### config.mk
export PLATFORM = asap7
export DESIGN_NAME = stdp_weight_update_arbiter
export DESIGN_NICKNAME = d
export VERILOG_FILES = /design/src/rtl/stdp_weight_update_arbiter.sv
export SDC_FILE = /design/constraint.sdc
export NUM_CORES = 1
export LEC_CHECK = 0
export BUFFER_PORTS_ARGS = -buffer_cell BUFx2_ASAP7_75t_R
export CORE_ASPECT_RATIO = 1.25
export CORE_UTILIZATION = 47
export CORNER = TC
export CTS_BUF_LIST = BUFx4_ASAP7_75t_R BUFx8_ASAP7_75t_R
export DETAILED_ROUTE_END_ITERATION = 12
export PLACE_DENSITY = 0.71
export SKIP_LAST_GASP = 1
export SYNTH_ARGS = -nofsm -noshare
export SYNTH_HDL_FRONTEND = slang
export SYNTH_SLANG_ARGS = --single-unit
### constraint.sdc
# times in ps, capacitances in fF
create_clock -name clk -period 750 [get_ports clk]
set_clock_uncertainty 20 [all_clocks]
set_input_delay 37.5 -clock clk [delete_from_list [all_inputs] [get_ports clk]]
set_output_delay 37.5 -clock clk [all_outputs]
set_load 1 [all_outputs]
### src/rtl/stdp_weight_update_arbiter.sv
// Round-robin arbiter that funnels STDP inc/dec requests onto NSYN saturating weight counters.
// Optional macro STDP_WUA_INIT_MID_EN: reset weights to mid-scale 2^(WBITS-1) instead of zero.
module stdp_weight_update_arbiter #(
  parameter int NREQ  = 4,
  parameter int NSYN  = 8,
  parameter int WBITS = 3,
  parameter int IDXW  = $clog2(NSYN)
) (
  input  logic                  clk,
  input  logic                  rst,
  input  logic [NREQ-1:0]       req,
  input  logic [NREQ-1:0]       inc,
  input  logic [NREQ-1:0]       dec,
  input  logic [NREQ*IDXW-1:0]  idx,
  output logic [NREQ-1:0]       gnt,
  output logic [NSYN*WBITS-1:0] weights,
  output logic                  sat_evt,
  output logic [IDXW-1:0]       upd_idx
);

  localparam int PW = (NREQ > 1) ? $clog2(NREQ) : 1;
  localparam logic [WBITS-1:0] W_MAX = {WBITS{1'b1}};
`ifdef STDP_WUA_INIT_MID_EN
  localparam logic [WBITS-1:0] W_INIT = WBITS'(1) << (WBITS - 1);
`else
  localparam logic [WBITS-1:0] W_INIT = '0;
`endif
  localparam logic [PW-1:0] PTR_INIT = PW'(NREQ - 1);

  // Saturating single step; both or neither qualifier leaves the weight untouched.
  function automatic logic [WBITS-1:0] step_weight(input logic [WBITS-1:0] cur,
                                                   input logic up, input logic dn);
    if (up && !dn && (cur != W_MAX)) return cur + WBITS'(1);
    if (dn && !up && (cur != '0))    return cur - WBITS'(1);
    return cur;
  endfunction

  function automatic logic is_sat(input logic [WBITS-1:0] cur,
                                  input logic up, input logic dn);
    return (up && !dn && (cur == W_MAX)) || (dn && !up && (cur == '0));
  endfunction

  logic [WBITS-1:0] wgt_p0 [NSYN];
  logic [PW-1:0]    ptr_p0;

  logic [NREQ-1:0]  elig;
  logic             vld_p0;
  logic [PW-1:0]    win;
  logic [NREQ-1:0]  win_oh;
  logic [IDXW-1:0]  win_idx;
  logic             win_inc;
  logic             win_dec;
  logic [WBITS-1:0] win_cur;

  assign elig = req & ~gnt;

  // Stage p0: two-pass search (above ptr first, then wrap) gives round-robin order.
  always_comb begin
    vld_p0  = 1'b0;
    win     = ptr_p0;
    win_oh  = '0;
    win_idx = '0;
    win_inc = 1'b0;
    win_dec = 1'b0;
    for (int r = 0; r < NREQ; r++) begin
      if (!vld_p0 && elig[r] && (PW'(r) > ptr_p0)) begin
        vld_p0 = 1'b1;
        win    = PW'(r);
      end
    end
    for (int r = 0; r < NREQ; r++) begin
      if (!vld_p0 && elig[r] && (PW'(r) <= ptr_p0)) begin
        vld_p0 = 1'b1;
        win    = PW'(r);
      end
    end
    for (int r = 0; r < NREQ; r++) begin
      if (vld_p0 && (PW'(r) == win)) begin
        win_oh[r] = 1'b1;
        win_idx   = idx[r*IDXW +: IDXW];
        win_inc   = inc[r];
        win_dec   = dec[r];
      end
    end
  end

  assign win_cur = wgt_p0[win_idx];

  // Stage p0 -> outputs: weight write, grant, saturation flag and pointer share one edge.
  always_ff @(posedge clk or posedge rst) begin
    if (rst) begin
      for (int s = 0; s < NSYN; s++) wgt_p0[s] <= W_INIT;
      gnt     <= '0;
      sat_evt <= 1'b0;
      upd_idx <= '0;
      ptr_p0  <= PTR_INIT;
    end else begin
      gnt     <= win_oh;
      sat_evt <= vld_p0 && is_sat(win_cur, win_inc, win_dec);
      if (vld_p0) begin
        wgt_p0[win_idx] <= step_weight(win_cur, win_inc, win_dec);
        upd_idx         <= win_idx;
        ptr_p0          <= win;
      end
    end
  end

  for (genvar s = 0; s < NSYN; s++) begin : g_flat
    assign weights[s*WBITS +: WBITS] = wgt_p0[s];
  end

endmodule

==> impl_metrics.tcl <==
set metrics [dict create \
    hold_path.class "input port to asynchronous set/reset pin" \
    slew_violations 0 \
    drt-initial-drc-count 41 \
    finalWeightedCongestion 0.5565 \
    nets 386 \
    cts_setup_buffers 0 \
    cts-root-buf "BUFx4" \
    boundaryPins 58 \
    clkTransAtPathRegs_ps 24 \
    synth_cells 272 \
    stdcell_area_um2 43.32 \
    place.port_buffers 57 \
    cp.buffers_inverters 0 \
    synth-compound-area-share_pct 30.69 \
    drtPass1Iterations 2 \
    fp.dieH_um 11.79 \
    crit_top_cell "OA211x2" \
    finalCritPeriodShare_pct 81.30 \
    worstPathArrival_ps 628 \
    start_util_pct 49.07 \
    fin_crit_ps 609.8 \
    cp_data_required_time_ps 768 \
    fmax_ghz 1.640 \
    wire_per_inst_um 1.882 \
    hold_viol_final 0 \
    vias_per_cell 6.712 \
    place_hpwl_um 629.1 \
    cp_top_family "compound AO/OA/AOI/OAI gates" \
    cts_buffer_depth 2 \
    synth_xor_xnor_area_share_pct 0 \
    cp_max_fo 10 \
    fp.coreArea_um2 73.48 \
    endpoint_kind "register" \
    synth_fa_ha_area_share_pct 0 \
    yosys-top-cells-area "DFFASRHQNx1 (36%), OA21x2 (6.2%), OA31x2 (5.5%)" \
    synth.most_common_cell "INVx1" \
    syn_area_um2 36.06 \
    dieWidth_um 9.834 \
    ys_seq_elements 34 \
    worstReg2RegStart "gnt[0]" \
    async_flop_share_pct 100.0 \
    dr_total_vias 2893 \
    cts_buffers 5 \
    rows 35 \
    crit_path_start_kind "register" \
    die_area_um2 116.0 \
    tns_ps 0 \
    wl_um 811 \
    synth_warnings 1 \
    grt_usage_pct 8.579 \
    max_stage_delay_ps 77 \
    htree_num_levels 2 \
    max_slew_margin_pct 59.62 \
    cts.sinks 34 \
    synth_common_cells "INVx1 (44), DFFASRHQNx1 (34), OA21x2 (22), AO21x1 (20), NAND2x1 (18)" \
    synth_top_cell_by_area "DFFASRHQNx1" \
    setup_viol 0 \
    final_antenna_net_count 0 \
    grt_max_degree 35 \
    rsz0062_at_grt "no" \
    reg2regPathDepth 10 \
    ys_seq_area_share_pct 35.75 \
    synth_ff_type "DFFASRHQNx1" \
    dp_slack_ps 144.9 \
    cap_viol_max_count 0 \
    grt_pass1_vias 2687 \
    grt_overflow 0 \
    status "finished, final reports clean" \
    placed_area_um2 42.34 \
    r2r_end "weights[16]" \
    nFillCells 431 \
    utilization_pct 58.95 \
    worst_pin_slew_ps 129.2 \
    synth_simple_gate_area_share_pct 23.82 \
    worstSetupPathType "register to register" \
    synth_top_area_share_pct 35.75 \
    synth_cell_types 40 \
    cts_tree "done" \
    drc 0 \
    avgSynthCellArea_um2 0.1326 \
    cp_slowest_cell "DFFASRHQNx1" \
    worstPathCellList "AOI22x1 -> NAND2x1 -> OA211x2 -> AO32x2 -> OA211x2 -> AO32x1 -> OR5x1 -> AND2x4 -> AOI211x1 -> OA31x2" \
    synth_comb_area_leader "compound AO/OA/AOI/OAI gates" \
    num_antenna_cells 0 \
    area_growth_pct 20.14 \
    drive_above_1_share_pct 37.95 \
    grt_pass1_wl_um 1280 \
    r2r_slack_ps 140 \
    setup_slack_ps 140.2 \
    clk_latency_ps 56 \
]
cell families after synthesis:
family / count (synthesis)
compound gates: 90
buf+inv: 57
flops: 34
other cells: 1
simple gates: 90
per-stage QoR:
step / std cells / hold slack, ps
after CTS: 431 / 7.677
after floorplan: 305 / 38.25
after global routing: 431 / 6.821
after global placement: 421 / 50.35
after detailed placement: 421 / 50.44
final: 431 / 7.224
metal layers:
layer / track usage, % / routed length (um)
M2: 18.49 / 300
M3: 18.30 / 404
M4: 2.458 / 79
M7: 0 / 0
M5: 2.450 / 27
M6: 0 / 0
how the worst max path moves through the flow:
stage	startpoint	end	slack [ps]	cells past startpoint
2_1_floorplan	gnt[0]	weights[16]	193	12
3_3_place_gp	gnt[0]	weights[4]	152	10
3_5_place_dp	gnt[0]	weights[1]	145	10
4_1_cts	gnt[0]	weights[16]	142	10
5_1_grt	gnt[0]	weights[16]	119	10
6_report	gnt[0]	weights[16]	140	10
flip-flops by register name, summed over array words and instances, names as in the netlist:
name / count
upd_idx: 3
ptr_p0: 2
sat_evt: 1
weights: 24
gnt: 4
layout by cell type (no fill, tap or decap), types with 2 or more instances in the layout:
cell	Yosys	layout
AND2x2	16	16
AND3x1	17	17
AND4x1	3	3
AND4x2	2	2
AO21x1	20	20
AO32x1	4	4
AO32x2	3	3
AOI211x1	3	3
AOI21x1	10	10
AOI22x1	4	4
BUFx2	3	59
BUFx4	0	5
DFFASRHQNx1	34	34
INVx1	44	44
NAND2x1	18	18
NOR2x1	5	5
NOR3x1	3	3
OA211x2	5	5
OA21x2	22	22
OA22x2	2	2
OA31x2	9	9
OAI21x1	3	3
OAI22x1	2	2
OR2x4	2	2
OR3x1	11	11
OR4x1	6	6
TIEHIx1	1	34
what timing repair did:
item / CTS / global route
hold buffers: 2 / 0
endpoints found under the hold margin: 19 / 0
gates resized for setup: 0 / 0
final cells by class:
type	count	area, um^2	share of cell area, %
clock buffer	6	0.6853	1.582
clock inverter	2	0.1458	0.3366
inverter	45	2.027	4.679
multi-input combinational	180	19.65	45.37
sequential	34	12.89	29.75
tap	70	2.041	4.712
tie	34	1.487	3.433
timing repair buffer	60	4.389	10.13
worst reg2reg max path: cells and delay by family, from the launching register on:
kind               cells  stage delay [ps]
AOI/OAI and AO/OA      7              349
DFF                    1               77
and+or+nand+nor        3              147
Power is left out: the tool's default activity adds up to more than one toggle a clock period on the data nets, which glitch-free logic cannot reach.
